**config.mk**
```make
export PLATFORM = ihp-sg13g2
export DESIGN_NAME = gray_counter
export DESIGN_NICKNAME = d
export VERILOG_FILES = /design/src/rtl/gray_pkg.sv /design/src/rtl/gray_counter.sv
export SDC_FILE = /design/constraint.sdc
export NUM_CORES = 1
export LEC_CHECK = 0
export ABC_AREA = 1
export BUFFER_PORTS_ARGS = -buffer_cell sg13g2_buf_2
export CORE_AREA = 22 22 85 88
export DETAILED_ROUTE_END_ITERATION = 10
export DIE_AREA = 0 0 107 110
export HOLD_SLACK_MARGIN = 0.08
export PLACE_DENSITY = 0.43
export SLEW_MARGIN = 0
export SYNTH_ARGS = -nofsm -noshare
export SYNTH_HDL_FRONTEND = slang
export SYNTH_SLANG_ARGS = --single-unit
```
**constraint.sdc**
```tcl
create_clock -name clk_i -period 1.2 [get_ports clk_i]
set_clock_uncertainty 0.1 [all_clocks]
set_input_delay 0.18 -clock clk_i [delete_from_list [all_inputs] [get_ports clk_i]]
set_output_delay 0.18 -clock clk_i [all_outputs]
set_load 0.1 [all_outputs]
```
**src/rtl/gray_pkg.sv**
```systemverilog
// rtl/gray_pkg.sv - shared Gray-code helpers for the gray counter family
// Contents:
//   GRAY_MAX_W      widest vector the helpers accept
//   bin2gray(b)     b ^ (b >> 1), zero-extend narrower operands into 64 bits
//   gray2bin(g)     prefix-XOR inverse of bin2gray, for benches
package gray_pkg;

  localparam int GRAY_MAX_W = 64;

  // Zero upper bits stay zero through the shift/XOR, so callers can
  // zero-extend a narrow operand and truncate the result back.
  function automatic logic [GRAY_MAX_W-1:0] bin2gray(input logic [GRAY_MAX_W-1:0] b);
    return b ^ (b >> 1);
  endfunction

  function automatic logic [GRAY_MAX_W-1:0] gray2bin(input logic [GRAY_MAX_W-1:0] g);
    logic [GRAY_MAX_W-1:0] b;
    b[GRAY_MAX_W-1] = g[GRAY_MAX_W-1];
    for (int i = GRAY_MAX_W - 2; i >= 0; i--) begin
      b[i] = b[i+1] ^ g[i];
    end
    return b;
  endfunction

endpackage

```
**src/rtl/gray_counter.sv**
```systemverilog
// rtl/gray_counter.sv - parametrised up/down Gray counter with load and wrap/saturate limit
// Parameters:
//   WIDTH        counter width, 2..64
//   SATURATE     0 = wrap modulo 2^WIDTH, 1 = hold at the limits
//   RESET_VALUE  binary value forced while reset_i is high
// Ports:
//   clk_i         in   1      rising-edge clock
//   reset_i       in   1      asynchronous active-high reset
//   incr_i        in   1      +1 request
//   decr_i        in   1      -1 request
//   load_i        in   1      synchronous load, highest priority
//   load_value_i  in   WIDTH  binary value to load
//   count_o       out  WIDTH  Gray count, straight from a flop (CDC-safe)
//   count_bin_o   out  WIDTH  binary count, same alignment as count_o
//   limit_o       out  1      registered wrap / blocked-step pulse
module gray_counter
  import gray_pkg::*;
#(
  parameter int WIDTH       = 4,
  parameter bit SATURATE    = 1'b0,
  parameter int RESET_VALUE = 0
) (
  input  logic             clk_i,
  input  logic             reset_i,
  input  logic             incr_i,
  input  logic             decr_i,
  input  logic             load_i,
  input  logic [WIDTH-1:0] load_value_i,
  output logic [WIDTH-1:0] count_o,
  output logic [WIDTH-1:0] count_bin_o,
  output logic             limit_o
);

  if (WIDTH < 2 || WIDTH > GRAY_MAX_W) begin : g_bad_width
    $error("gray_counter: WIDTH must be in 2..64");
  end

  if (RESET_VALUE < 0 || (WIDTH < 32 && RESET_VALUE >= (1 << WIDTH))) begin : g_bad_reset
    $error("gray_counter: RESET_VALUE must be in 0..2^WIDTH-1");
  end

  localparam logic [WIDTH-1:0] RESET_BIN  = WIDTH'(RESET_VALUE);
  localparam logic [WIDTH-1:0] RESET_GRAY = WIDTH'(bin2gray(GRAY_MAX_W'(RESET_BIN)));

  logic [WIDTH-1:0] bin_q, bin_d;
  logic [WIDTH-1:0] gray_q, gray_d;
  logic             limit_q, limit_d;

  logic at_max, at_min, step_up, step_dn;

  always_comb begin
    bin_d   = bin_q;
    limit_d = 1'b0;
    at_max  = &bin_q;
    at_min  = ~|bin_q;
    // Simultaneous incr/decr cancels out and is treated as idle.
    step_up = incr_i && !decr_i;
    step_dn = decr_i && !incr_i;

    if (load_i) begin
      bin_d = load_value_i;
    end else if (step_up) begin
      limit_d = at_max;
      // WIDTH-bit add wraps all-ones to zero on its own.
      if (!(SATURATE && at_max)) begin
        bin_d = bin_q + WIDTH'(1);
      end
    end else if (step_dn) begin
      limit_d = at_min;
      if (!(SATURATE && at_min)) begin
        bin_d = bin_q - WIDTH'(1);
      end
    end

    // Gray is re-derived from the next binary value and registered, so
    // count_o never passes through combinational logic after the flop.
    gray_d = WIDTH'(bin2gray(GRAY_MAX_W'(bin_d)));
  end

  always_ff @(posedge clk_i or posedge reset_i) begin
    if (reset_i) begin
      bin_q   <= RESET_BIN;
      gray_q  <= RESET_GRAY;
      limit_q <= 1'b0;
    end else begin
      bin_q   <= bin_d;
      gray_q  <= gray_d;
      limit_q <= limit_d;
    end
  end

  assign count_o     = gray_q;
  assign count_bin_o = bin_q;
  assign limit_o     = limit_q;

endmodule

```
**ihp-sg13g2_excerpts/config.mk**
```make
# Excerpt of ihp-sg13g2/config.mk
# The design's config.mk overrides what is set with ?=.
export DONT_USE_CELLS += \
sg13g2_lgcp_1 \
sg13g2_sighold \
sg13g2_slgcp_1 \
sg13g2_dfrbp_2
export MIN_ROUTING_LAYER    ?= Metal2
export MAX_ROUTING_LAYER    ?= Metal5
```
**ihp-sg13g2_excerpts/tech.lef**
```lef
# Excerpt of ihp-sg13g2/lef/sg13g2_tech.lef
LAYER Metal1
  TYPE ROUTING ;
  DIRECTION HORIZONTAL ;
  PITCH 0.42 ;
  WIDTH 0.16 ;
END Metal1
LAYER Metal2
  TYPE ROUTING ;
  DIRECTION VERTICAL ;
  PITCH 0.48 ;
  WIDTH 0.20 ;
END Metal2
LAYER Metal3
  TYPE ROUTING ;
  DIRECTION HORIZONTAL ;
  PITCH 0.42 ;
  WIDTH 0.20 ;
END Metal3
LAYER Metal4
  TYPE ROUTING ;
  DIRECTION VERTICAL ;
  PITCH 0.48 ;
  WIDTH 0.20 ;
END Metal4
LAYER Metal5
  TYPE ROUTING ;
  DIRECTION HORIZONTAL ;
  PITCH 0.42 ;
  WIDTH 0.20 ;
END Metal5
# Excerpt of ihp-sg13g2/lef/sg13g2_stdcell.lef
SITE CoreSite
  CLASS CORE ;
  SIZE 0.48 BY 3.78 ;
END CoreSite
```
**ihp-sg13g2_excerpts/setRC.tcl**
```tcl
# Excerpt of ihp-sg13g2/setRC.tcl
# Resistance in kohm and capacitance in pF, per um of wire. Final timing uses extracted values instead.
set_layer_rc -layer Metal2 -resistance 2.53519E-03 -capacitance 1.69121E-04
set_layer_rc -layer Metal3 -resistance 1.54329E-03 -capacitance 1.82832E-04
set_layer_rc -layer Metal4 -resistance 6.31424E-04 -capacitance 1.66454E-04
set_layer_rc -layer Metal5 -resistance 6.84051E-04 -capacitance 8.57431E-05
set_wire_rc -signal -resistance 2.07259E-03 -capacitance 1.73072E-04
set_wire_rc -clock -resistance 2.48603E-03 -capacitance 1.44812E-04
```
**ihp-sg13g2_excerpts/cells.lib**
```liberty
/* An excerpt, not the whole library; the values are those that the flow read. Cells: for some kinds
   of gate, the type with the most total area after synthesis. Some cells of the worst setup path
   after layout are included. Some of that path's arcs have their delay table, with only the index
   points near the path's slews and loads. Where several tables fit an arc's edges, the slowest sets
   its delay; tables that set no delay on this path are left out. The other tables are samples, cut
   to their first index points. Other cells, attributes and tables are omitted. */
/* ihp-sg13g2/lib/sg13g2_stdcell_typ_1p20V_25C.lib */
library (sg13g2_stdcell_typ_1p20V_25C) {
  delay_model : table_lookup;
  capacitive_load_unit (1,pf);
  leakage_power_unit : "1pW";
  time_unit : "1ns";
  voltage_unit : "1V";
  nom_temperature : 25;
  nom_voltage : 1.2;
  operating_conditions (sg13g2_stdcell_typ_1p20V_25C) {
    process : 1;
    temperature : 25;
    voltage : 1.2;
  }
  lu_table_template (TIMING_DELAY_7x7ds1) {
    variable_1 : input_net_transition;
    variable_2 : total_output_net_capacitance;
  }
  power_lut_template (passive_POWER_7x1ds1) {
    variable_1 : input_transition_time;
  }
  cell (sg13g2_dfrbpq_1) {
    area : 48.9888;
    cell_leakage_power : 510.516;
    pin (Q) {
      direction : "output";
      function : "IQ";
    }
    pin (CLK) {
      direction : "input";
      capacitance : 0.00276968;
      rise_capacitance : 0.00296935;
      fall_capacitance : 0.00253673;
      internal_power () {
        rise_power (passive_POWER_7x1ds1) {
          index_1 ("0.0186, 0.0966, 0.174");
          values ( \
            "0.0110468, 0.0106605, 0.0106869" \
          );
        }
      }
    }
    pin (D) {
      direction : "input";
      capacitance : 0.00141962;
      rise_capacitance : 0.00140953;
      fall_capacitance : 0.00142972;
    }
    pin (RESET_B) {
      direction : "input";
      capacitance : 0.00508666;
      rise_capacitance : 0.00509659;
      fall_capacitance : 0.00507838;
    }
    ff (IQ,IQN) {
      clear : "RESET_B'";
      clocked_on : "CLK";
      next_state : "D";
    }
  }
  cell (sg13g2_dfrbpq_2) {
    area : 50.8032;
    pin (Q) {
      direction : "output";
      function : "IQ";
      timing () {
        related_pin : "CLK";
        timing_sense : non_unate;
        timing_type : rising_edge;
        cell_rise (TIMING_DELAY_7x7ds1) {
          index_1 ("0.0186, 0.0966");
          index_2 ("0.001, 0.0468");
          values ( \
            "0.167479, 0.239245", \
            "0.205028, 0.276785" \
          );
        }
      }
    }
    pin (CLK) {
      direction : "input";
      capacitance : 0.00277906;
      rise_capacitance : 0.00297907;
      fall_capacitance : 0.00254571;
    }
    pin (D) {
      direction : "input";
      capacitance : 0.00142328;
      rise_capacitance : 0.00141333;
      fall_capacitance : 0.00143324;
    }
    pin (RESET_B) {
      direction : "input";
      capacitance : 0.00513072;
      rise_capacitance : 0.00514108;
      fall_capacitance : 0.00512209;
    }
    ff (IQ,IQN) {
      clear : "RESET_B'";
      clocked_on : "CLK";
      next_state : "D";
    }
  }
  cell (sg13g2_inv_1) {
    area : 5.4432;
    cell_leakage_power : 63.0032;
    pin (Y) {
      direction : "output";
      function : "!(A)";
      timing () {
        related_pin : "A";
        timing_sense : negative_unate;
        timing_type : combinational;
        cell_rise (TIMING_DELAY_7x7ds1) {
          index_1 ("0.0186, 0.0966");
          index_2 ("0.001, 0.0234");
          values ( \
            "0.0205647, 0.0848969", \
            "0.0398334, 0.127379" \
          );
        }
      }
    }
    pin (A) {
      direction : "input";
      capacitance : 0.00286745;
      rise_capacitance : 0.0029192;
      fall_capacitance : 0.00281571;
    }
  }
  cell (sg13g2_nand2_1) {
    area : 7.2576;
    cell_leakage_power : 81.2456;
    pin (Y) {
      direction : "output";
      function : "!(A*B)";
      timing () {
        related_pin : "A";
        timing_sense : negative_unate;
        timing_type : combinational;
        cell_fall (TIMING_DELAY_7x7ds1) {
          index_1 ("0.0186, 0.0966, 0.174");
          index_2 ("0.001, 0.0234");
          values ( \
            "0.0301493, 0.124142", \
            "0.0529312, 0.165599", \
            "0.0657727, 0.201198" \
          );
        }
      }
    }
    pin (A) {
      direction : "input";
      capacitance : 0.00288593;
      rise_capacitance : 0.00292764;
      fall_capacitance : 0.00284422;
    }
    pin (B) {
      direction : "input";
      capacitance : 0.00297812;
      rise_capacitance : 0.00309603;
      fall_capacitance : 0.0028602;
    }
  }
  cell (sg13g2_nand2_2) {
    area : 10.8864;
    pin (Y) {
      direction : "output";
      function : "!(A*B)";
      timing () {
        related_pin : "B";
        timing_sense : negative_unate;
        timing_type : combinational;
        cell_fall (TIMING_DELAY_7x7ds1) {
          index_1 ("0.0186, 0.0966");
          index_2 ("0.001, 0.0468");
          values ( \
            "0.0335398, 0.133185", \
            "0.0573555, 0.170153" \
          );
        }
      }
    }
    pin (A) {
      direction : "input";
      capacitance : 0.00559162;
      rise_capacitance : 0.00568422;
      fall_capacitance : 0.00549903;
    }
    pin (B) {
      direction : "input";
      capacitance : 0.00571313;
      rise_capacitance : 0.00595231;
      fall_capacitance : 0.00547395;
    }
  }
  cell (sg13g2_nor2_2) {
    area : 10.8864;
    cell_leakage_power : 165.861;
    pin (Y) {
      direction : "output";
      function : "!(A+B)";
    }
    pin (A) {
      direction : "input";
      capacitance : 0.00580332;
      rise_capacitance : 0.0057576;
      fall_capacitance : 0.00584904;
    }
    pin (B) {
      direction : "input";
      capacitance : 0.00560432;
      rise_capacitance : 0.00575112;
      fall_capacitance : 0.00545751;
    }
  }
  cell (sg13g2_xnor2_1) {
    area : 14.5152;
    cell_leakage_power : 194.767;
    pin (Y) {
      direction : "output";
      function : "!(A^B)";
      timing () {
        related_pin : "A";
        timing_sense : positive_unate;
        timing_type : combinational;
        when : "B";
        cell_rise (TIMING_DELAY_7x7ds1) {
          index_1 ("0.0186, 0.0966");
          index_2 ("0.001, 0.0234");
          values ( \
            "0.0729248, 0.140903", \
            "0.10391, 0.172873" \
          );
        }
      }
    }
    pin (A) {
      direction : "input";
      capacitance : 0.00562179;
      rise_capacitance : 0.00565498;
      fall_capacitance : 0.0055886;
    }
    pin (B) {
      direction : "input";
      capacitance : 0.00508831;
      rise_capacitance : 0.00510961;
      fall_capacitance : 0.00506701;
    }
  }
}
```
# Word-level counts from Yosys, hierarchy flattened
# Index checks and enable logic that the tools add are counted.
# Widths: inputs -> output; s select.
# op_classes
add_sub_neg	2
n_mux	6
bitwise_logic	1
reduce_logical	7
# ops
op	count
$mux 4	3
$add 4x1->4 const B	1
$reduce_and 4->1	1
$reduce_or 4->1	1
$sub 4x1->4 const B	1
$xor 4x3->4	1
$logic_not 1->1	3
$mux 1	3
$logic_and 1x1->1	2
# word_totals
reg_bits	9
inputBits	9
output_inout_bits	9
word_cells	19

# Depth between registers and ports, before layout
# logic_depth
ltp_word	6
ltp_mapped	9
depth_no_buf	9

# Worst setup path after synthesis
# No wires, ideal clock.
# synth_path
path_type	reg2reg
start	reg bin_q[0] (netlist: count_bin_o[0])
end	reg gray_q[2] (netlist: count_o[2])
arrival_ns	1.088
t_required_ns	0.981
setup_slack_ns	-0.107
stages_incl_launch_ff	10
path_buffers	0
cell_sequence	dfrbpq_1 > nand2_2 > inv_1 > nand3_1 > nand2_1 > nand2_1 > nand3_1 > nand2_2 > nand2_2 > nand2_2
# synth_via
elab_chain_cells	5
word_cells_on_any_way	6
classes_between	add/sub: 2; mux: 3; bitwise: 1
# synth_rtl
element	line_no	text
start: declaration	gray_counter.sv:45	logic [WIDTH-1:0] bin_q, bin_d;
start signal: assignment	gray_counter.sv:86	bin_q <= bin_d;
$sub 4x1->4	gray_counter.sv:71	bin_d = bin_q - WIDTH'(1);
$mux 4	gray_counter.sv:68	end else if (step_dn) begin
$mux 4 *	gray_counter.sv:62	end else if (step_up) begin
$mux 4 *	gray_counter.sv:60	if (load_i) begin
net bin_d[3]	gray_counter.sv:45	
$xor 4x3->4 *	gray_pkg.sv:13	return b ^ (b >> 1);
net gray_d[2]	gray_counter.sv:46	logic [WIDTH-1:0] gray_q, gray_d;
end signal: assignment	gray_counter.sv:87	gray_q <= gray_d;
end: declaration	gray_counter.sv:46	
# Mark *: on every way through the listed nets, which the timed path passes. The rest lies on a longest branch.

# Final worst setup path
# layout_path
start	reg bin_q[0] (netlist: count_bin_o[0])
end	reg gray_q[1] (netlist: count_o[1])
# The elaborated chain is that of the path after synthesis.

# The excerpt's cells in the synthesized netlist
# synth_cells_by_type
cell	count	total_area_um2
dfrbpq_1	8	391.9
nand2_1	12	87.1
nand2_2	5	54.4
nor2_2	4	43.5
xnor2_1	3	43.5
inv_1	7	38.1
other types (12)	22	205.0
total	61	863.7

# Slew, load and delay along the final worst setup path
# Extracted parasitics: loads include the wires, and delays are computed at the effective capacitance, not at the whole load.
# layout_launch
path_type	reg2reg
launch_clock_arrival_ns	0.1438
# layout_arcs
cell	arc	edge_in_out	wire_delay_in_ns	in_slew_ns	fanout	output_load_pF	arc_delay_ns
dfrbpq_2	CLK->Q	rise->rise	0.0000	0.0430	4	0.0263	0.2187
nand2_2	B->Y	rise->fall	0.0004	0.0649	3	0.0122	0.0739
inv_1	A->Y	fall->rise	0.0001	0.0532	2	0.0074	0.0503
nand2_1	A->Y	rise->fall	0.0000	0.0427	1	0.0038	0.0494
nand2_1	A->Y	fall->rise	0.0000	0.0427	1	0.0058	0.0442
xnor2_1	B->Y	rise->rise	0.0000	0.0431	2	0.0113	0.1185
nand2_1	A->Y	rise->fall	0.0002	0.1209	1	0.0032	0.0688
nand2_1	A->Y	fall->rise	0.0000	0.0484	3	0.0148	0.0751
xnor2_1	A->Y	rise->rise	0.0003	0.0757	1	0.0026	0.1006
# layout_capture
arrival_ns	0.9444
t_required_ns	1.1140
setup_slack_ns	0.1696

==> flow_summary.json <==
{
  "core.rowCount": 17,
  "cts_num_sinks": 8,
  "syn_nets": 70,
  "crit_path_max_incr_delay_ps": 220,
  "drt_iter0_drc": 13,
  "hold_viol_final": 0,
  "antenna_found_initial": 0,
  "drv_fanout": 0,
  "setup_viol": 0,
  "clock_path_buffers": 2,
  "maxSlewViolCount": 0,
  "dieHeight_um": 110,
  "crit-reg2reg-launch": "count_bin_o[0]$_DFF_PP0_",
  "postCtsSetupRepairBufs": 0,
  "gp_congestion": 0.4743,
  "fin_crit_sh_pct": 85.87,
  "post_drt_wl_per_cell_um": 20.79,
  "reg2reg_depth": 8,
  "multiInputGateArea_um2": 408.2,
  "cts_hold_buf": 0,
  "synth_cell_types": 18,
  "status": "completed",
  "final_cell_mix": "buf_2 (20), nand2_1 (12), inv_1 (7), nand3_1 (7)",
  "ys_seq_area_share_pct": 45.38,
  "cts_inserted_buffers": 3,
  "crit_required_ps": 1110,
  "routed_wl_um": 1684,
  "dieArea_um2": 11770,
  "clock.fmax_mhz": 970.5,
  "cp.arrival_ps": 940,
  "cts_tree": "built",
  "ff2ff_setup_slack_ps": 170,
  "worst_slack_ps": 169.6,
  "fin_nets": 91,
  "layout_commonest_cell": "buf_2",
  "yosys_register_bits": 8,
  "critPathTopFamily": "simple AND/OR/NAND/NOR gates",
  "ys_warn_count": 1,
  "groute.usage.overall_pct": 2.219,
  "fin_setup_tns_ps": 0,
  "design.core.area_um2": 4041,
  "cts-resized-gates": 0,
  "area_growth_pct": 21.64,
  "viasPerCell": 4.901,
  "dieWidth_um": 107,
  "n_antenna_cell": 0,
  "r2r-end": "count_o[1]$_DFF_PP0_",
  "peakVddDrop_v": 0.003390,
  "avgSynthCellArea_um2": 14.16,
  "cpMostUsedCell": "nand2_1",
  "overflow": 0,
  "start_util_pct": 21.37,
  "hold_slack_ps": 108.3,
  "port_buffers": 17,
  "drive_gt1_share_pct": 41.98,
  "netlist_instances": 61,
  "dp_hpwl_um": 1400,
  "num_tap_cells": 0,
  "regArea_um2": 397.4,
  "drv_cap": 0,
  "place_ws_ps": 61.93,
  "clk_latency_ps": 150,
  "hp-class": "input port to register",
  "path_clk_slew_ps": 50,
  "grt_max_degree": 9,
  "grt_pass1_vias": 403,
  "endpoint": "count_o[1]$_DFF_PP0_",
  "max_slew_margin_pct": 91.37,
  "grt_pass1_wl_um": 2642,
  "syn-cell-area_um2": 863.7,
  "worst_pin_slew_ps": 216.3,
  "cts_root_buf": "buf_2",
  "crit_chain": "nand2_2, inv_1, nand2_1, nand2_1, xnor2_1, nand2_1, nand2_1, xnor2_1",
  "cp-start-kind": "register",
  "p_leak_nw": 188.5,
  "p_per_area_nw_per_um2": 796.5,
  "fill_cells": 299,
  "path_buf_inv": 1,
  "endpoint_kind": "register",
  "firstDrtPassIters": 4,
  "rsz0062_at_grt": "false",
  "htreeDepth": 1,
  "num_io_pins": 18,
  "postRouteAntennaNets": 0,
  "route.detailed.drc": 0,
  "min_period_ps": 1030,
  "worstSetupPathType": "register to register",
  "vias": 397,
  "crit_fanout": 4,
  "cpMaxStageDelayCell": "dfrbpq_2",
  "cp.depth": 8,
  "cp-startpoint": "count_bin_o[0]$_DFF_PP0_"
}
[how the worst min path moves through the flow]
stage	start	to	slack, ps	cells after the start
finish	load_i	limit_o$_DFF_PP0_	110	2
floorplan	load_i	limit_o$_DFF_PP0_	140	1
detailed placement	load_i	limit_o$_DFF_PP0_	280	2
global placement	load_i	limit_o$_DFF_PP0_	280	2
CTS	load_i	limit_o$_DFF_PP0_	120	2
global route	load_i	limit_o$_DFF_PP0_	120	2
[final cells by class]
class	instances	share of cell area (%)
Timing Repair Buffer	17	14.68
Sequential cell	8	37.82
Clock buffer	4	3.282
Multi-Input combinational cell	43	38.86
Inverter	9	5.354
[cells in the mapped netlist]
| master | count | share of area (%) |
|---|---|---|
| a21oi_1 | 3 | 3.2 |
| and2_1 | 2 | 2.1 |
| buf_1 | 1 | 0.84 |
| dfrbpq_1 | 8 | 45 |
| inv_1 | 7 | 4.4 |
| inv_2 | 1 | 0.84 |
| inv_4 | 1 | 1.3 |
| nand2_1 | 12 | 10 |
| nand2_2 | 5 | 6.3 |
| nand2b_1 | 2 | 2.1 |
| nand3_1 | 7 | 7.4 |
| nand3b_1 | 1 | 1.5 |
| nor2_1 | 1 | 0.84 |
| nor2_2 | 4 | 5.0 |
| nor3_1 | 1 | 1.1 |
| o21ai_1 | 1 | 1.1 |
| xnor2_1 | 3 | 5.0 |
| xor2_1 | 1 | 1.7 |
[registers in the layout, indices dropped and copies added, names as in the netlist]
register	cells
count_bin_o	4
count_o	3
limit_o	1
[per-layer routing]
metal | GRT usage, % | up-vias | wire [µm]
Metal1 | - | 233 | -
Metal2 | 5.882 | 164 | 1030
Metal3 | 3.280 | 0 | 654
Metal4 | 0 | 0 | 0
Metal5 | 0 | - | 0
[per-stage QoR]
| step | utilization (%) | power [mW] | cells | cell area (µm²) |
|---|---|---|---|---|
| after floorplan | - | 0.6679 | 61 | 869.1 |
| after global placement | 25.15 | 0.7312 | 77 | 1016 |
| after detailed placement | 25.15 | 0.7316 | 77 | 1016 |
| after CTS | 26.00 | 0.8452 | 81 | 1051 |
| after global routing | 26.00 | 0.8700 | 81 | 1051 |
| final | 26.00 | 0.8368 | 81 | 1051 |
[logic make-up (layout without fill, tap and decap cells)]
| family | count (synthesis) | after routing | share of synthesized area [%] |
|---|---|---|---|
| DFF | 8 | 8 | 45.38 |
| buffers and inverters | 10 | 30 | 7.353 |
| xor gates and xnor gates | 4 | 4 | 6.723 |
| and+or+nand+nor | 35 | 35 | 36.34 |
| AOI/OAI and AO/OA | 4 | 4 | 4.202 |
[power by group]
group / internal, mW / switching (mW)
clock network: 0.0586 / 0.0541
registers: 0.412 / 0.0172
logic: 0.0683 / 0.226
(Power assumes the default switching activity.)
